This run uses the IHP SG13G2 PDK with a modified .lib file. The gates' delay, capacitance and power values were changed, so the results differ from those of the original IHP SG13G2. The other PDK files (.lef, .gds, wire RC) are unchanged.

**config.mk**
```make
export PLATFORM = ihp-sg13g2
export DESIGN_NAME = dff_pipe
export DESIGN_NICKNAME = d
export VERILOG_FILES = /design/src/rtl/dff_pipe_pkg.sv /design/src/rtl/dff_stage.sv /design/src/rtl/dff_pipe.sv
export SDC_FILE = /design/constraint.sdc
export NUM_CORES = 1
export LEC_CHECK = 0
export BUFFER_PORTS_ARGS = -buffer_cell sg13g2_buf_4
export CAP_MARGIN = 10
export CELL_PAD_IN_SITES_DETAIL_PLACEMENT = 1
export CELL_PAD_IN_SITES_GLOBAL_PLACEMENT = 2
export CORE_UTILIZATION = 37
export CTS_BUF_LIST = sg13g2_buf_4 sg13g2_buf_8
export CTS_CLUSTER_SIZE = 4
export DETAILED_ROUTE_END_ITERATION = 8
export LIB_FILES = /design/modified/sg13g2_stdcell_typ_1p20V_25C.lib
export PLACE_DENSITY_LB_ADDON = 0.1
export SYNTH_ARGS = -nofsm -noshare
export SYNTH_HDL_FRONTEND = slang
export SYNTH_SLANG_ARGS = --single-unit
export TNS_END_PERCENT = 1
```
**constraint.sdc**
```tcl
create_clock -name clk -period 1.6 [get_ports clk]
set_input_delay 0.08 -clock clk [delete_from_list [all_inputs] [get_ports clk]]
set_output_delay 0.08 -clock clk [all_outputs]
set_load 0.02 [all_outputs]
```
**src/rtl/dff_pipe_pkg.sv**
```systemverilog
// Shared defaults and sizing helper for the dff_pipe elastic register chain.
package dff_pipe_pkg;

  localparam int unsigned DefWidth    = 8;
  localparam int unsigned DefDepth    = 4;
  localparam int unsigned DefResetVal = 0;

  // Bits needed to count 0..depth valid stages.
  function automatic int unsigned occ_width(input int unsigned depth);
    return $clog2(depth + 1);
  endfunction

endpackage

```
**src/rtl/dff_stage.sv**
```systemverilog
// One elastic pipeline slot: valid bit plus data word, with load, drain and clear.
module dff_stage
  import dff_pipe_pkg::*;
#(
  parameter int unsigned      WIDTH     = DefWidth,
  parameter logic [WIDTH-1:0] RESET_VAL = WIDTH'(DefResetVal)
) (
  input  logic             clk,
  input  logic             rst_n,
  input  logic             load_i,
  input  logic             drain_i,
  input  logic             clear_i,
  input  logic [WIDTH-1:0] data_i,
  output logic             valid_o,
  output logic [WIDTH-1:0] data_o
);

  logic             valid_q, valid_d;
  logic [WIDTH-1:0] data_q, data_d;

  // Clear wins over load so a flush never disturbs the stored data word.
  always_comb begin
    valid_d = valid_q;
    data_d  = data_q;
    if (clear_i) begin
      valid_d = 1'b0;
    end else if (load_i) begin
      valid_d = 1'b1;
      data_d  = data_i;
    end else if (drain_i) begin
      valid_d = 1'b0;
    end
  end

  always_ff @(posedge clk) begin
    if (!rst_n) begin
      valid_q <= 1'b0;
      data_q  <= RESET_VAL;
    end else begin
      valid_q <= valid_d;
      data_q  <= data_d;
    end
  end

  assign valid_o = valid_q;
  assign data_o  = data_q;

endmodule

```
**src/rtl/dff_pipe.sv**
```systemverilog
// Elastic valid/ready register chain of DEPTH stages with flush and occupancy count.
module dff_pipe
  import dff_pipe_pkg::*;
#(
  parameter int unsigned      WIDTH     = DefWidth,
  parameter int unsigned      DEPTH     = DefDepth,
  parameter logic [WIDTH-1:0] RESET_VAL = WIDTH'(DefResetVal)
) (
  input  logic                           clk,
  input  logic                           rst_n,
  input  logic                           in_valid,
  input  logic [WIDTH-1:0]               in_data,
  output logic                           in_ready,
  output logic                           out_valid,
  output logic [WIDTH-1:0]               out_data,
  input  logic                           out_ready,
  input  logic                           flush,
  output logic [occ_width(DEPTH)-1:0]    occupancy
);

  localparam int unsigned OccW = occ_width(DEPTH);

  logic [DEPTH-1:0] stage_valid;
  logic [WIDTH-1:0] stage_data [DEPTH];
  logic [DEPTH-1:0] load;
  logic [DEPTH-1:0] drain;
  logic [DEPTH:0]   src_v;
  logic             in_ok;
  logic             nxt_rdy;
  logic             stage_rdy;
  logic             in_xfer;
  logic             out_xfer;
  logic [OccW-1:0]  occ_q, occ_d;

  assign in_ok = in_valid & ~flush & rst_n;

  // Ready ripples from the output back to the input so a full chain streams without bubbles.
  always_comb begin
    load      = '0;
    drain     = '0;
    src_v     = {stage_valid, in_ok};
    nxt_rdy   = out_ready;
    stage_rdy = 1'b0;
    for (int k = DEPTH - 1; k >= 0; k--) begin
      drain[k]  = stage_valid[k] & nxt_rdy;
      stage_rdy = ~stage_valid[k] | drain[k];
      load[k]   = src_v[k] & stage_rdy;
      nxt_rdy   = stage_rdy;
    end
    in_ready = rst_n & ~flush & nxt_rdy;
  end

  for (genvar k = 0; k < DEPTH; k++) begin : g_stage
    logic [WIDTH-1:0] src_data;
    if (k == 0) begin : g_first
      assign src_data = in_data;
    end else begin : g_rest
      assign src_data = stage_data[k-1];
    end

    dff_stage #(
      .WIDTH     (WIDTH),
      .RESET_VAL (RESET_VAL)
    ) u_stage (
      .clk     (clk),
      .rst_n   (rst_n),
      .load_i  (load[k]),
      .drain_i (drain[k]),
      .clear_i (flush),
      .data_i  (src_data),
      .valid_o (stage_valid[k]),
      .data_o  (stage_data[k])
    );
  end

  assign out_valid = stage_valid[DEPTH-1];
  assign out_data  = stage_data[DEPTH-1];
  assign in_xfer   = in_valid & in_ready;
  assign out_xfer  = out_valid & out_ready;

  always_comb begin
    occ_d = occ_q + OccW'(in_xfer) - OccW'(out_xfer);
  end

  always_ff @(posedge clk) begin
    if (!rst_n) begin
      occ_q <= '0;
    end else if (flush) begin
      occ_q <= '0;
    end else begin
      occ_q <= occ_d;
    end
  end

  assign occupancy = occ_q;

endmodule

```
**ihp-sg13g2_excerpts/config.mk**
```make
# Some lines of ihp-sg13g2/config.mk
# The design's config.mk overrides what is set with ?=.
export DONT_USE_CELLS += \
sg13g2_lgcp_1 \
sg13g2_sighold \
sg13g2_slgcp_1 \
sg13g2_dfrbp_2
export MIN_ROUTING_LAYER    ?= Metal2
export MAX_ROUTING_LAYER    ?= Metal5
```
**ihp-sg13g2_excerpts/tech.lef**
```lef
# Some lines of ihp-sg13g2/lef/sg13g2_tech.lef
LAYER Metal1
  TYPE ROUTING ;
  DIRECTION HORIZONTAL ;
  PITCH 0.42 ;
  WIDTH 0.16 ;
END Metal1
LAYER Metal2
  TYPE ROUTING ;
  DIRECTION VERTICAL ;
  PITCH 0.48 ;
  WIDTH 0.20 ;
END Metal2
LAYER Metal3
  TYPE ROUTING ;
  DIRECTION HORIZONTAL ;
  PITCH 0.42 ;
  WIDTH 0.20 ;
END Metal3
LAYER Metal4
  TYPE ROUTING ;
  DIRECTION VERTICAL ;
  PITCH 0.48 ;
  WIDTH 0.20 ;
END Metal4
LAYER Metal5
  TYPE ROUTING ;
  DIRECTION HORIZONTAL ;
  PITCH 0.42 ;
  WIDTH 0.20 ;
END Metal5
# Some lines of ihp-sg13g2/lef/sg13g2_stdcell.lef
SITE CoreSite
  CLASS CORE ;
  SIZE 0.48 BY 3.78 ;
END CoreSite
```
**ihp-sg13g2_excerpts/setRC.tcl**
```tcl
# Some lines of ihp-sg13g2/setRC.tcl
# Resistance in kohm and capacitance in pF, per um of wire. Final timing uses extracted values instead.
set_layer_rc -layer Metal2 -resistance 2.53519E-03 -capacitance 1.69121E-04
set_layer_rc -layer Metal3 -resistance 1.54329E-03 -capacitance 1.82832E-04
set_layer_rc -layer Metal4 -resistance 6.31424E-04 -capacitance 1.66454E-04
set_layer_rc -layer Metal5 -resistance 6.84051E-04 -capacitance 8.57431E-05
set_wire_rc -signal -resistance 2.07259E-03 -capacitance 1.73072E-04
set_wire_rc -clock -resistance 2.48603E-03 -capacitance 1.44812E-04
```
**ihp-sg13g2_excerpts/modified/cells.lib**
```liberty
/* modified .lib (not the original values) */
/* Excerpt of the modified library that the flow read. It holds, for a selection of cell families,
   the type with the most total area after synthesis (run 1). It also covers part of the worst setup
   path after synthesis (run 1). Some of that path's arcs have their delay table, with only the
   index points near the path's slews and loads. Where several tables fit an arc's edges, the
   slowest sets its delay; tables that set no delay on this path are left out. The other tables are
   samples, cut to their first index points. Everything else is left out. */
/* /design/modified/sg13g2_stdcell_typ_1p20V_25C.lib (modified) */
library (sg13g2_stdcell_typ_1p20V_25C) {
  delay_model : table_lookup;
  capacitive_load_unit (1,pf);
  leakage_power_unit : "1pW";
  time_unit : "1ns";
  voltage_unit : "1V";
  input_threshold_pct_fall : 50;
  input_threshold_pct_rise : 50;
  nom_voltage : 1.2;
  output_threshold_pct_fall : 50;
  output_threshold_pct_rise : 50;
  slew_lower_threshold_pct_fall : 20;
  slew_lower_threshold_pct_rise : 20;
  slew_upper_threshold_pct_fall : 80;
  slew_upper_threshold_pct_rise : 80;
  power_lut_template (POWER_7x7ds1) {
    variable_1 : input_transition_time;
    variable_2 : total_output_net_capacitance;
  }
  lu_table_template (TIMING_DELAY_7x7ds1) {
    variable_1 : input_net_transition;
    variable_2 : total_output_net_capacitance;
  }
  power_lut_template (passive_POWER_7x1ds1) {
    variable_1 : input_transition_time;
  }
  cell (sg13g2_a21oi_1) {
    area : 9.072;
    cell_leakage_power : 188.887;
    pin (Y) {
      direction : "output";
      function : "!((A1*A2)+B1)";
      timing () {
        related_pin : "A1";
        timing_sense : negative_unate;
        timing_type : combinational;
        cell_rise (TIMING_DELAY_7x7ds1) {
          index_1 ("0.0186, 0.0966");
          index_2 ("0.001, 0.0234, 0.039");
          values ( \
            "0.0567613, 0.216231, 0.325171", \
            "0.0879038, 0.255506, 0.364959" \
          );
        }
      }
    }
    pin (A1) {
      direction : "input";
      capacitance : 0.00274267;
    }
    pin (A2) {
      direction : "input";
      capacitance : 0.00277504;
    }
    pin (B1) {
      direction : "input";
      capacitance : 0.00261924;
    }
  }
  cell (sg13g2_and2_1) {
    area : 9.072;
    cell_leakage_power : 137.61;
    pin (X) {
      direction : "output";
      function : "(A*B)";
      timing () {
        related_pin : "A";
        timing_sense : positive_unate;
        timing_type : combinational;
        cell_fall (TIMING_DELAY_7x7ds1) {
          index_1 ("0.3294, 0.6408");
          index_2 ("0.001, 0.0234, 0.039");
          values ( \
            "0.214452, 0.310189, 0.364122", \
            "0.273946, 0.381619, 0.435658" \
          );
        }
      }
      internal_power () {
        related_pin : "B";
        rise_power (POWER_7x7ds1) {
          index_1 ("0.0186, 0.0966, 0.174");
          index_2 ("0.001, 0.0234");
          values ( \
            "0.00564186, 0.00593244", \
            "0.00546386, 0.00572398", \
            "0.00543144, 0.00564827" \
          );
        }
      }
    }
    pin (A) {
      direction : "input";
      capacitance : 0.00249171;
    }
    pin (B) {
      direction : "input";
      capacitance : 0.0024854;
    }
  }
  cell (sg13g2_buf_1) {
    area : 7.2576;
    cell_leakage_power : 127.968;
    pin (X) {
      direction : "output";
      function : "A";
    }
    pin (A) {
      direction : "input";
      capacitance : 0.00212759;
    }
  }
  cell (sg13g2_buf_4) {
    area : 14.5152;
    pin (X) {
      direction : "output";
      function : "A";
      timing () {
        related_pin : "A";
        timing_sense : positive_unate;
        timing_type : combinational;
        cell_fall (TIMING_DELAY_7x7ds1) {
          index_1 ("0.0186, 0.0966, 0.174");
          index_2 ("0.001, 0.0936");
          values ( \
            "0.0668157, 0.135511", \
            "0.106834, 0.176609", \
            "0.133242, 0.205248" \
          );
        }
      }
    }
    pin (A) {
      direction : "input";
      capacitance : 0.00348002;
    }
  }
  cell (sg13g2_dfrbpq_1) {
    area : 48.9888;
    cell_leakage_power : 617.724;
    pin (Q) {
      direction : "output";
      function : "IQ";
      timing () {
        related_pin : "CLK";
        timing_sense : non_unate;
        timing_type : rising_edge;
        cell_rise (TIMING_DELAY_7x7ds1) {
          index_1 ("0.0186, 0.0966");
          index_2 ("0.0234, 0.039, 0.0648");
          values ( \
            "0.378861, 0.452931, 0.575829", \
            "0.44409, 0.518359, 0.640645" \
          );
        }
      }
    }
    pin (CLK) {
      direction : "input";
      capacitance : 0.00207726;
      internal_power () {
        rise_power (passive_POWER_7x1ds1) {
          index_1 ("0.0186, 0.0966");
          values ( \
            "0.0079537, 0.00767556" \
          );
        }
      }
    }
    pin (D) {
      direction : "input";
      capacitance : 0.00106471;
    }
    pin (RESET_B) {
      direction : "input";
      capacitance : 0.00381499;
    }
    ff (IQ,IQN) {
      clear : "RESET_B'";
      clocked_on : "CLK";
      next_state : "D";
    }
  }
  cell (sg13g2_inv_1) {
    area : 5.4432;
    cell_leakage_power : 53.5527;
    pin (Y) {
      direction : "output";
      function : "!(A)";
      timing () {
        related_pin : "A";
        timing_sense : negative_unate;
        timing_type : combinational;
        cell_rise (TIMING_DELAY_7x7ds1) {
          index_1 ("0.0186, 0.0966");
          index_2 ("0.001, 0.0234, 0.039");
          values ( \
            "0.0302301, 0.124798, 0.188361", \
            "0.0585551, 0.187247, 0.253343" \
          );
        }
      }
    }
    pin (A) {
      direction : "input";
      capacitance : 0.00275275;
    }
  }
  cell (sg13g2_mux2_1) {
    area : 18.144;
    cell_leakage_power : 305.46;
    pin (X) {
      direction : "output";
      function : "(!S*A0)+(S*A1)";
      timing () {
        related_pin : "S";
        timing_sense : negative_unate;
        timing_type : combinational;
        when : "(A0 * !A1)";
        cell_rise (TIMING_DELAY_7x7ds1) {
          index_1 ("0.0186, 0.0966");
          index_2 ("0.001, 0.0234");
          values ( \
            "0.188366, 0.301231", \
            "0.242647, 0.355681" \
          );
        }
      }
      internal_power () {
        related_pin : "S";
        rise_power (POWER_7x7ds1) {
          index_1 ("0.0186, 0.0966, 0.174");
          index_2 ("0.001, 0.0234");
          values ( \
            "0.00816909, 0.00851163", \
            "0.00808689, 0.00841206", \
            "0.00805881, 0.00832026" \
          );
        }
      }
    }
    pin (A0) {
      direction : "input";
      capacitance : 0.00247469;
    }
    pin (A1) {
      direction : "input";
      capacitance : 0.0025673;
    }
    pin (S) {
      direction : "input";
      capacitance : 0.00449478;
    }
  }
  cell (sg13g2_nand3b_1) {
    area : 12.7008;
    cell_leakage_power : 118.381;
    pin (Y) {
      direction : "output";
      function : "!(!A_N*B*C)";
    }
    pin (A_N) {
      direction : "input";
      capacitance : 0.00222256;
    }
    pin (B) {
      direction : "input";
      capacitance : 0.00297309;
    }
    pin (C) {
      direction : "input";
      capacitance : 0.00298984;
    }
  }
  cell (sg13g2_nand4_1) {
    area : 10.8864;
    pin (Y) {
      direction : "output";
      function : "!(A*B*C*D)";
      timing () {
        related_pin : "D";
        timing_sense : negative_unate;
        timing_type : combinational;
        cell_fall (TIMING_DELAY_7x7ds1) {
          index_1 ("0.0186, 0.0966, 0.174");
          index_2 ("0.001, 0.0234");
          values ( \
            "0.130241, 0.409597", \
            "0.170807, 0.455276", \
            "0.198605, 0.492095" \
          );
        }
      }
    }
    pin (A) {
      direction : "input";
      capacitance : 0.00287103;
    }
    pin (B) {
      direction : "input";
      capacitance : 0.00301034;
    }
    pin (C) {
      direction : "input";
      capacitance : 0.00302907;
    }
    pin (D) {
      direction : "input";
      capacitance : 0.00299934;
    }
  }
  cell (sg13g2_nor2_1) {
    area : 7.2576;
    cell_leakage_power : 152.579;
    pin (Y) {
      direction : "output";
      function : "!(A+B)";
    }
    pin (A) {
      direction : "input";
      capacitance : 0.00264539;
    }
    pin (B) {
      direction : "input";
      capacitance : 0.00253958;
    }
  }
  cell (sg13g2_nor2b_2) {
    area : 12.7008;
    pin (Y) {
      direction : "output";
      function : "!(A+!B_N)";
      timing () {
        related_pin : "B_N";
        timing_sense : positive_unate;
        timing_type : combinational;
        cell_rise (TIMING_DELAY_7x7ds1) {
          index_1 ("0.0966, 0.174, 0.3294, 0.6408");
          index_2 ("0.001, 0.0468");
          values ( \
            "0.20752, 0.448786", \
            "0.252457, 0.495135", \
            "0.318435, 0.563959", \
            "0.409726, 0.663262" \
          );
        }
      }
    }
    pin (A) {
      direction : "input";
      capacitance : 0.00493434;
    }
    pin (B_N) {
      direction : "input";
      capacitance : 0.00233201;
    }
  }
  cell (sg13g2_o21ai_1) {
    area : 9.072;
    cell_leakage_power : 134.238;
    pin (Y) {
      direction : "output";
      function : "!((A1+A2)*B1)";
      timing () {
        related_pin : "A1";
        timing_sense : negative_unate;
        timing_type : combinational;
        cell_rise (TIMING_DELAY_7x7ds1) {
          index_1 ("0.0186, 0.0966, 0.174");
          index_2 ("0.001, 0.0234");
          values ( \
            "0.0802098, 0.268352", \
            "0.114418, 0.307238", \
            "0.136661, 0.340518" \
          );
        }
      }
    }
    pin (A1) {
      direction : "input";
      capacitance : 0.0030344;
    }
    pin (A2) {
      direction : "input";
      capacitance : 0.00300654;
    }
    pin (B1) {
      direction : "input";
      capacitance : 0.00288867;
    }
  }
  cell (sg13g2_or2_1) {
    area : 9.072;
    cell_leakage_power : 132.129;
    pin (X) {
      direction : "output";
      function : "(A+B)";
      timing () {
        related_pin : "A";
        timing_sense : positive_unate;
        timing_type : combinational;
        cell_rise (TIMING_DELAY_7x7ds1) {
          index_1 ("0.0186, 0.0966, 0.174");
          index_2 ("0.001, 0.0234, 0.039");
          values ( \
            "0.0845501, 0.183511, 0.248661", \
            "0.140296, 0.240042, 0.305271", \
            "0.176245, 0.277296, 0.342464" \
          );
        }
      }
    }
    pin (A) {
      direction : "input";
      capacitance : 0.0021725;
    }
    pin (B) {
      direction : "input";
      capacitance : 0.00202147;
    }
  }
  cell (sg13g2_tiehi) {
    area : 7.2576;
    cell_leakage_power : 99.8737;
    pin (L_HI) {
      direction : "output";
      function : "1";
    }
  }
  cell (sg13g2_xnor2_1) {
    area : 14.5152;
    cell_leakage_power : 202.558;
    pin (Y) {
      direction : "output";
      function : "!(A^B)";
      timing () {
        related_pin : "A";
        timing_sense : non_unate;
        timing_type : combinational;
        cell_rise (TIMING_DELAY_7x7ds1) {
          index_1 ("0.0186, 0.0966");
          index_2 ("0.001, 0.0234");
          values ( \
            "0.0630995, 0.216241", \
            "0.0950478, 0.253556" \
          );
        }
      }
    }
    pin (A) {
      direction : "input";
      capacitance : 0.00590288;
    }
    pin (B) {
      direction : "input";
      capacitance : 0.00534273;
    }
  }
}
```
# results with the modified .lib
* The excerpt's cells in the synthesized netlist (run 1) *
cells by type
  cell type                     number  area (µm²)
  dfrbpq_1                      39      1910.6
  mux2_1                        34      616.9
  and2_1                        43      390.1
  buf_1                         8       58.1
  a21oi_1                       6       54.4
  nor2_1                        6       43.5
  nand3b_1                      3       38.1
  inv_1                         4       21.8
  buf_4                         1       14.5
  xnor2_1                       1       14.5
  nor2b_2                       1       12.7
  nand4_1                       1       10.9
  o21ai_1                       1       9.1
  or2_1                         1       9.1
  tiehi                         1       7.3
  types not in the excerpt (7)  11      112.5
  total                         161     3323.9

* Cell delays on the worst setup path before layout (run 1) *
No wires, ideal clock.

start of the path
  path kind = flip-flop to flip-flop
  clock arrival at the launching flip-flop = 0.0000 ns

arc by arc
  cell type  timing arc  edges       input transition (ns)  fanout  load (pF)  arc delay (ns)
  dfrbpq_1   CLK->Q      rise->rise  0.0000                 5       0.0315     0.4017
  nor2b_2    B_N->Y      rise->rise  0.2317                 3       0.0080     0.3142
  nand4_1    D->Y        rise->fall  0.0987                 7       0.0183     0.3910
  and2_1     A->X        fall->fall  0.3658                 1       0.0033     0.2315
  buf_4      A->X        fall->fall  0.0518                 8       0.0356     0.1097
  mux2_1     S->X        fall->rise  0.0454                 1       0.0011     0.2073

end of the path
  data arrival time = 1.6555 ns
  data required time = 1.3901 ns
  path slack = -0.2654 ns

# results with the modified .lib
==> flow_summary_export.csv, run 1 <==
group,metric,value,unit
status,run_status,"complete, no violations",
sta,relSlewSlack,85.4,%
worst_setup_path,critical_path_required,1.63,ns
clock_tree,cts_buffers,9,
synthesis,synth_area,3320,µm²
worst_setup_path,cp_max_fo,6,
placement,place_congestion,0.470,
synthesis,ys_ff_latch,39,
worst_setup_path,cp-end-kind,"flip-flop",
clock_tree,cts_root_buf,"buf_4",
floorplanning,initial_utilization,38.9,%
drt,viasPerCell,4.92,
synthesis,synth_seq_area_share,57.5,%
drt,drc,0,
placement,portBuffers,25,
worst_setup_path,r2r_start,"g_stage[3].u_stage.valid_o$_SDFFE_PP0P_",
clock_tree,cts_buffer_depth,2,
power_and_ir_drop,p_per_area,354,nW/µm²
global_route,grt.total_usage,4.72,%
final_layout,fin_nets,255,
sta,tightest_slew,0.366,ns
floorplanning,dieArea,16800,µm²
worst_setup_path,crit_path_start,"g_stage[3].u_stage.valid_o$_SDFFE_PP0P_",
sta,rsz0062_at_grt,"true",
placement,dpl_worst_slack,0.00182,ns
power_and_ir_drop,ir_drop,1.81,mV
sta,setup_violations,0,
min_path,worstHoldStart,"in_valid",
floorplanning,nWellTaps,0,
floorplanning,die_w,130,µm
drt,wl_metal2,2820,µm
global_route,antenna_found_initial,0,
clock_tree,cts_sinks,39,
sta,finalSetupTns,0,ns
synthesis,synth_largest_area_cell,"dfrbpq_1",
sta,fin_ws,0.0271,ns
drt,metal4_length,80,µm
drt,routed-wl-metal3,2320,µm
min_path,worst_hold_path_type,"input pin to flip-flop",
flow_run,cap_violations,0,
final_layout,layout-drive-gt1-share,18.2,%
clock_tree,cts_tree,"done",
clock_tree,insertion_delay,0.24,ns
floorplanning,ios,26,
clock_tree,clk_pin_slew_worst_paths,0.04,ns
sta,finClkSkew,0.00479,ns
global_route,grt_pass1_wl,8750,µm
placement,dpl.cell_count,229,
sta,timing_hold_violations_final,0,
worst_setup_path,worstSetupPathType,"flip-flop to flip-flop",
drt,vias,1215,
drt,first_pass_iters,4,
final_layout,final_cells,247,
sta,slew_viol_final,0,
synthesis,avgSynthCellArea,20.6,µm²
drt,wl,5220,µm
power_and_ir_drop,leakagePower,434,nW
placement,hpwl,4110,µm
worst_setup_path,cp-start-kind,"flip-flop",
floorplanning,core-area,8530,µm²
sta,layout_min_cycle_time,1.57,ns
floorplanning,rows,24,
floorplanning,die_h,130,µm
drt,wire_per_inst,21.1,µm
synthesis,ys_warn_count,1,
synthesis,synth_top_cell_area_share,57.5,%
synthesis,ys_top_cells_by_area,"dfrbpq_1 57%, mux2_1 19%, and2_1 12%, buf_1 1.7%, a21oi_1 1.6%",
global_route,grt_overflow_total,0,
sta,drv_fanout,0,
sta,timing.fmax,636,MHz
final_layout,diodes,0,
sta,fin_crit_sh,98.3,%
drt,initialDrtViolationCount,68,
final_layout,area_growth,27.3,%
clock_tree,hold_buffers,0,
clock_tree,htree_levels,3,
worst_setup_path,crit_arrival,1.60,ns
final_layout,layout_common_cells,"43 x and2_1, 39 x tiehi, 37 x buf_4, 37 x dfrbpq_1, 34 x mux2_1",
drt,drtAntennaViolNets,0,
final_layout,mostFrequentLayoutCell,"and2_1",
global_route,grt_pass1_vias,1410,
synthesis,yosysUniqueCellTypes,22,
global_route,grt_max_degree,9,
synthesis,synthCells,161,
==> cell type report <==
| cell class | instances | area [µm²] |
|---|---|---|
| inverter | 4 | 21.8 |
| multi-input combinational | 108 | 1320 |
| fill | 577 | 4300 |
| timing repair buffer | 41 | 521 |
| clock buffer | 9 | 131 |
| clock inverter | 7 | 38.1 |
| sequential | 39 | 1910 |
| tie | 39 | 283 |
==> sequential cells by signal (all words and copies together), names as in the netlist <==
signal,count
g_stage.u_stage.valid_o,4
occupancy,3
g_stage.u_stage.data_o,32
==> synthesized netlist by cell type <==
master	count
a21oi_1	6
a22oi_1	1
or2_1	1
nor3_1	1
and4_1	1
tiehi	1
buf_1	8
nand2b_1	2
nand3b_1	3
and2_1	43
inv_1	4
nor2_1	6
and3_1	2
mux2_1	34
dfrbpq_1	39
o21ai_1	1
xnor2_1	1
nand4_1	1
nor2b_1	3
nand2_1	1
buf_4	1
nor2b_2	1
==> through the flow <==
step	hold WS [ns]	cell area [µm²]	power, mW	util [%]
2_1_floorplan	0.253	3600	1.02	-
3_3_place_gp	0.366	4020	1.05	47.1
3_5_place_dp	0.364	4020	1.06	47.1
4_1_cts	0.101	4190	1.52	49.1
5_1_grt	0.116	4230	1.58	49.6
6_report	0.115	4230	1.50	49.6
==> worst max-delay path, cell delays in order, from the launching register on <==
cell and delay (ns):
dfrbpq_2 0.33, nor2b_2 0.22, nand4_1 0.23, buf_2 0.18, a22oi_1 0.12, mux2_1 0.29
==> timing repair <==
| action | in CTS | in global routing |
|---|---|---|
| setup buffers | 0 | 2 |
| setup endpoints to repair | 4 | 25 |
| resized for setup | 1 | 6 |
| endpoints found under the hold margin | 0 | 0 |
| pin swaps | 1 | 1 |
| cloned | 0 | 0 |
==> logic make-up after synthesis <==
kind of cell / count (synthesis) / synth area share (%)
XOR/XNOR: 1 / 0.437
multiplexers: 34 / 18.6
AO/OA/AOI/OAI: 8 / 2.24
buffers and inverters: 13 / 2.84
flip-flops: 39 / 57.5
AND/OR/NAND/NOR: 65 / 18.2
other: 1 / 0.218
==> per-layer routing <==
layer	global-route usage (%)	share of wire (%)	up-vias
Metal2	11.8	54	511
Metal3	7.50	44	9
Metal4	0.0826	1.5	0
Metal1	-	-	695
Metal5	0	0	-
==> power by group <==
part | internal, mW | switching, mW
Combinational | 0.0445 | 0.0376
Sequential | 0.960 | 0.00514
Clock | 0.249 | 0.199
Total | 1.25 | 0.242
==> worst paths after layout <==
path,endpoint,slack (ns),cells past startpoint
max,occupancy[2]$_SDFF_PP0_,0.03,5
min,g_stage[0].u_stage.valid_o$_SDFFE_PP0P_,0.11,3
max reg2reg,occupancy[2]$_SDFF_PP0_,0.03,5
min reg2reg,g_stage[1].u_stage.valid_o$_SDFFE_PP0P_,0.52,2
No activity file was read; power rests on OpenSTA's default activity.
==> run 2: changes to the inputs <==
--- a/config.mk
+++ b/config.mk
@@ -15,6 +15,7 @@
 export DETAILED_ROUTE_END_ITERATION = 8
 export LIB_FILES = /design/modified/sg13g2_stdcell_typ_1p20V_25C.lib
 export PLACE_DENSITY_LB_ADDON = 0.1
+export SETUP_SLACK_MARGIN = 0.5
 export SYNTH_ARGS = -nofsm -noshare
 export SYNTH_HDL_FRONTEND = slang
 export SYNTH_SLANG_ARGS = --single-unit
# results with the modified .lib
==> flow_summary_export.csv, run 2 (same netlist as run 1, synthesis figures left out) <==
group,metric,value,unit
status,run_status,"complete, no violations",
final_layout,fin_util,49.5,%
final_layout,final_cells,246,
sta,timing_hold_violations_final,0,
placement,place_congestion,0.470,
clock_tree,hold_buffers,0,
power_and_ir_drop,ir_drop,1.81,mV
final_layout,layout-drive-gt1-share,18.3,%
sta,setup_violations,0,
floorplanning,die_h,130,µm
final_layout,diodes,0,
flow_run,cap_violations,0,
clock_tree,cts_tree,"done",
drt,wl,5210,µm
worst_setup_path,critical_path_required,1.63,ns
drt,top_layer,"Metal4",
floorplanning,initial_utilization,38.9,%
sta,finClkSkew,0.00479,ns
global_route,grt.total_usage,4.74,%
power_and_ir_drop,power,1.50,mW
worst_setup_path,cp_max_fo,5,
sta,timing.fmax,638,MHz
sta,drv_fanout,0,
worst_setup_path,r2r_start,"g_stage[3].u_stage.valid_o$_SDFFE_PP0P_",
sta,slew_viol_final,0,
final_layout,area_growth,27.1,%
worst_setup_path,worstSetupPathType,"flip-flop to flip-flop",
drt,initialDrtViolationCount,80,
worst_setup_path,ff2ff_path_depth,5,
floorplanning,ios,26,
clock_tree,cts_sinks,39,
worst_setup_path,crit_path_end,"occupancy[2]$_SDFF_PP0_",
floorplanning,nWellTaps,0,
clock_tree,cts_root_buf,"buf_4",
final_layout,mostFrequentLayoutCell,"and2_1",
floorplanning,die_w,130,µm
drt,wl_metal2,2800,µm
worst_setup_path,cp-start-kind,"flip-flop",
power_and_ir_drop,leakagePower,434,nW
worst_setup_path,cp-end-kind,"flip-flop",
worst_setup_path,timing.rr.end,"occupancy[2]$_SDFF_PP0_",
global_route,antenna_found_initial,0,
placement,dpl.cell_count,229,
placement,hpwl,4110,µm
global_route,grt_pass1_wl,8780,µm
drt,metal4_length,89,µm
clock_tree,htree_levels,3,
global_route,grt_overflow_total,0,
global_route,grt_pass1_vias,1417,
clock_tree,cts_buffer_depth,2,
floorplanning,rows,24,
drt,viasPerCell,4.97,
drt,first_pass_iters,4,
sta,relSlewSlack,85.5,%
drt,vias,1223,
min_path,worst_hold_path_type,"input pin to flip-flop",
clock_tree,insertion_delay,0.24,ns
drt,routed-wl-metal3,2320,µm
sta,fin_crit_sh,98.0,%
drt,drc,0,
sta,layout_min_cycle_time,1.57,ns
sta,tightest_slew,0.364,ns
clock_tree,clk_pin_slew_worst_paths,0.04,ns
global_route,grt_max_degree,9,
clock_tree,cts_buffers,9,
worst_setup_path,r2r_slack,0.03,ns
final_layout,fillCellCount,577,
drt,wire_per_inst,21.2,µm
worst_setup_path,crit_path_start,"g_stage[3].u_stage.valid_o$_SDFFE_PP0P_",
floorplanning,dieArea,16800,µm²
final_layout,layout_common_cells,"43 x and2_1, 39 x tiehi, 37 x buf_4, 37 x dfrbpq_1, 34 x mux2_1",
sta,rsz0062_at_grt,"true",
drt,drtAntennaViolNets,0,
placement,portBuffers,25,
floorplanning,core-area,8530,µm²
power_and_ir_drop,p_per_area,354,nW/µm²
final_layout,largest_reg_flops,32,
worst_setup_path,crit_arrival,1.60,ns
final_layout,fin_nets,254,
[run 2: cell types whose count changed in the layout (fill, tap and decap cells not counted)]
cell	before	now
buf_1	10	9
[run 2: through the flow]
stage	hold WS, ns	cell area (µm²)	setup TNS (ns)	setup WS, ns
5_1_grt	0.119	4230	-0.554	-0.0590
2_1_floorplan	0.253	3600	-1.32	-0.149
4_1_cts	0.0989	4210	0	0.0594
3_5_place_dp	0.364	4020	0	0.00182
3_3_place_gp	0.366	4020	0	0.0543
6_report	0.111	4230	0	0.0324
[run 2: area by class of cell]
class,count,area [µm²],area share (%)
clock buffers,9,131,3.09
clock inverters,7,38.1,0.902
inverters,4,21.8,0.515
multi-input cells,108,1320,31.3
flip-flops and latches,39,1910,45.3
tie cells,39,283,6.70
repair buffers,40,513,12.2
[run 2: worst min-delay path by stage]
stage                         from                                       to  cells after the start
after CTS                 in_valid  g_stage[0].u_stage.valid_o$_SDFFE_PP0P_                      3
after floorplan           in_valid  g_stage[0].u_stage.valid_o$_SDFFE_PP0P_                      2
after global placement    in_valid  g_stage[0].u_stage.valid_o$_SDFFE_PP0P_                      3
final                     in_valid  g_stage[0].u_stage.valid_o$_SDFFE_PP0P_                      3
after global routing      in_valid  g_stage[0].u_stage.valid_o$_SDFFE_PP0P_                      3
after detailed placement  in_valid  g_stage[0].u_stage.valid_o$_SDFFE_PP0P_                      3
[run 2: power breakdown]
part           internal (mW)  switching, mW
combinational         0.0445         0.0376
sequential             0.960        0.00515
clock                  0.249          0.200
total                   1.25          0.242
[run 2: routing by layer]
metal | track usage (%) | up-vias
Metal5 | 0 | -
Metal4 | 0.0826 | 0
Metal3 | 7.52 | 15
Metal2 | 11.9 | 515
Metal1 | - | 693
[run 2: critical path, cell delays in order (launching register included)]
cell and delay [ns]:
dfrbpq_2 0.33, nor2b_2 0.22, nand4_1 0.22, buf_2 0.17, a22oi_1 0.12, mux2_1 0.29
[run 2: what timing repair did]
item	CTS	global route
endpoints found under the setup margin	38	40
pin swaps	1	0
gates cloned	0	0
resized for setup	3	4
setup buffers	1	0
==> run 3: changes to the inputs <==
--- a/config.mk
+++ b/config.mk
@@ -5,16 +5,18 @@
 export SDC_FILE = /design/constraint.sdc
 export NUM_CORES = 1
 export LEC_CHECK = 0
+export ABC_AREA = 1
 export BUFFER_PORTS_ARGS = -buffer_cell sg13g2_buf_4
 export CAP_MARGIN = 10
 export CELL_PAD_IN_SITES_DETAIL_PLACEMENT = 1
 export CELL_PAD_IN_SITES_GLOBAL_PLACEMENT = 2
-export CORE_UTILIZATION = 37
+export CORE_UTILIZATION = 35
 export CTS_BUF_LIST = sg13g2_buf_4 sg13g2_buf_8
 export CTS_CLUSTER_SIZE = 4
 export DETAILED_ROUTE_END_ITERATION = 8
 export LIB_FILES = /design/modified/sg13g2_stdcell_typ_1p20V_25C.lib
 export PLACE_DENSITY_LB_ADDON = 0.1
+export RECOVER_POWER = 25
 export SETUP_SLACK_MARGIN = 0.5
 export SYNTH_ARGS = -nofsm -noshare
 export SYNTH_HDL_FRONTEND = slang
# results with the modified .lib
==> flow_summary_export.csv, run 3 <==
group,metric,value,unit
drt,metal4_length,12,µm
clock_tree,cts_buffer_depth,2,
global_route,use_metal4,0,%
synthesis,ys_ff_latch,39,
floorplanning,dieArea,16600,µm²
drt,drc,0,
global_route,grt_overflow_total,0,
floorplanning,core-area,8450,µm²
drt,viasPerCell,4.96,
global_route,grt_most_used_layer,"Metal2",
worst_setup_path,cp-end-kind,"flip-flop",
final_layout,mostFrequentLayoutCell,"tiehi",
global_route,grtUsagemetal2,12.2,%
drt,wl_metal2,2900,µm
flow_run,cap_violations,0,
clock_tree,cts_root_buf,"buf_4",
synthesis,synth_seq_area_share,62.0,%
clock_tree,cts_tree,"done",
sta,finClkSkew,0.00291,ns
placement,dpl_worst_slack,-0.0969,ns
sta,timing_hold_violations_final,0,
final_layout,layout-drive-gt1-share,20.1,%
clock_tree,hold_buffers,0,
placement,dpl.cell_count,250,
drt,wire_per_inst,19.5,µm
status,violations,"negative setup slack",
clock_tree,cts_sinks,39,
synthesis,synth_area,3080,µm²
sta,layout_min_cycle_time,1.68,ns
sta,setup_violations,5,
power_and_ir_drop,ir_drop,4.82,mV
worst_setup_path,r2r_slack,-0.08,ns
worst_setup_path,crit_arrival,1.67,ns
final_layout,fillCellCount,602,
drt,vias,1358,
synthesis,ys_top_cells_by_area,"dfrbpq_1 62%, a21oi_1 11%, o21ai_1 10%, inv_1 4.8%, buf_1 1.6%",
sta,tightest_slew,0.362,ns
sta,relSlewSlack,85.6,%
floorplanning,die_h,129,µm
power_and_ir_drop,comb_power_share,5.5,%
clock_tree,htree_levels,3,
sta,slew_viol_final,0,
status,run_status,"finished, violations left",
clock_tree,clk_pin_slew_worst_paths,0.04,ns
power_and_ir_drop,power,1.51,mW
synthesis,synthSimpleGateAreaFrac,5.83,%
power_and_ir_drop,seq_power_share,64.4,%
global_route,grt_pass1_wl,9030,µm
power_and_ir_drop,clkPwrFrac,30.1,%
sta,fin_crit_sh,105,%
synthesis,avgSynthCellArea,17.6,µm²
drt,initialDrtViolationCount,64,
placement,hpwl,4200,µm
floorplanning,nWellTaps,0,
sta,fin_ws,-0.0761,ns
power_and_ir_drop,leakagePower,436,nW
synthesis,yosys_most_used_dff,"dfrbpq_1",
synthesis,synth_common_cells,"39 x a21oi_1, 39 x dfrbpq_1, 35 x o21ai_1",
synthesis,synth_comb_area_leader,"compound AO/OA/AOI/OAI gates",
final_layout,diodes,0,
power_and_ir_drop,p_per_area,374,nW/µm²
synthesis,synth_top_cell_area_share,62.0,%
synthesis,synthCells,175,
final_layout,fin_nets,282,
global_route,grt.total_usage,4.97,%
sta,hold_ws,0.0863,ns
clock_tree,insertion_delay,0.23,ns
sta,rsz0062_at_grt,"true",
global_route,antenna_found_initial,0,
floorplanning,die_w,129,µm
floorplanning,initial_utilization,36.5,%
worst_setup_path,cp_max_fo,3,
worst_setup_path,worstSetupPathType,"flip-flop to flip-flop",
floorplanning,rows,24,
synthesis,synth_largest_area_cell,"dfrbpq_1",
worst_setup_path,cp-start-kind,"flip-flop",
synthesis,synth_compound_area_share,23.2,%
sta,finalSetupTns,-0.223,ns
power_and_ir_drop,switching_power,0.255,mW
final_layout,area_growth,31.0,%
global_route,grt.metal3_usage,8.18,%
clock_tree,cts_buffers,9,
drt,wl,5330,µm
placement,portBuffers,25,
synthesis,yosysUniqueCellTypes,22,
sta,drv_fanout,0,
sta,timing.fmax,597,MHz
synthesis,synthMuxAreaShare,0,%
final_layout,largest_reg_flops,32,
drt,drtAntennaViolNets,0,
drt,first_pass_iters,3,
min_path,worst_hold_path_type,"input pin to flip-flop",
drt,routed-wl-metal3,2420,µm
floorplanning,ios,26,
final_layout,final_cells,274,
synthesis,synth_xor_area_share,0.471,%
global_route,grt_pass1_vias,1540,
worst_setup_path,critical_path_required,1.59,ns
placement,place_congestion,0.477,
global_route,grt_max_degree,9,
power_and_ir_drop,internal_power,1.25,mW
synthesis,ys_warn_count,1,
power_and_ir_drop,swShare,16.9,%
final_layout,layout_common_cells,"39 x tiehi, 38 x a21oi_1, 38 x dfrbpq_1",
[run 3: cell types whose count changed in the layout (fill, tap and decap cells not counted), moves of 9 or more]
cell     delta
and2_1     -43
o21ai_1    +34
buf_4      -10
inv_1      +23
buf_2       +9
mux2_1     -34
buf_1      +14
a21oi_1    +33
[run 3: kinds of logic after synthesis]
group,Yosys count
xor+xnor,1
simple gates,18
other cells,1
flops,39
compound gates,77
buf+inv,39
[run 3: timing repair]
item	in CTS	in global routing
setup endpoints to repair	38	38
pin swaps	17	22
gates resized for setup	14	8
setup buffers	4	4
[run 3: cell type report]
cell class	count	area, µm²	share of cell area, %
clock buffers	9	131	3.24
clock inverters	7	38.1	0.944
inverters	30	172	4.27
multi-input cells	96	925	22.9
flip-flops and latches	39	1910	47.4
tie cells	39	283	7.01
repair buffers	54	575	14.2
[run 3: critical path: stages, from the launching register on]
cell	delay [ns]
dfrbpq_1	0.32
nand3_1	0.21
nor2b_2	0.18
a21oi_2	0.15
a21oi_2	0.15
inv_2	0.10
buf_1	0.09
and3_1	0.12
nor3_2	0.13
[run 3: final timing paths]
kind,start,endpoint,depth (start not counted)
hold reg to reg,g_stage[2].u_stage.data_o[2]$_SDFFE_PN0P_,g_stage[2].u_stage.data_o[2]$_SDFFE_PN0P_,2
hold / removal,in_valid,g_stage[0].u_stage.valid_o$_SDFFE_PP0P_,3
setup reg to reg,g_stage[2].u_stage.valid_o$_SDFFE_PP0P_,occupancy[0]$_SDFF_PP0_,8
setup / recovery,g_stage[2].u_stage.valid_o$_SDFFE_PP0P_,occupancy[0]$_SDFF_PP0_,8
[run 3: routing by layer]
| metal | share of wire [%] | vias to the layer above |
|---|---|---|
| Metal1 | - | 768 |
| Metal2 | 54 | 586 |
| Metal3 | 45 | 4 |
| Metal4 | 0.22 | 0 |
| Metal5 | 0 | - |
[run 3: power groups by stage]
| stage | Sequential (mW) | Clock (mW) | Combinational (mW) |
|---|---|---|---|
| floorplan | 0.984 | 0 | 0.0412 |
| global placement | 0.984 | 0 | 0.0746 |
| detailed placement | 0.984 | 0 | 0.0777 |
| CTS | 0.972 | 0.474 | 0.0806 |
| global route | 0.971 | 0.521 | 0.0947 |
| finish | 0.972 | 0.454 | 0.0827 |
[run 3: per-stage QoR]
stage	utilization (%)	cell area [µm²]
final	47.8	4040
after global routing	47.8	4040
after CTS	47.9	4050
after detailed placement	44.9	3790
after global placement	44.9	3790
after floorplan	-	3360
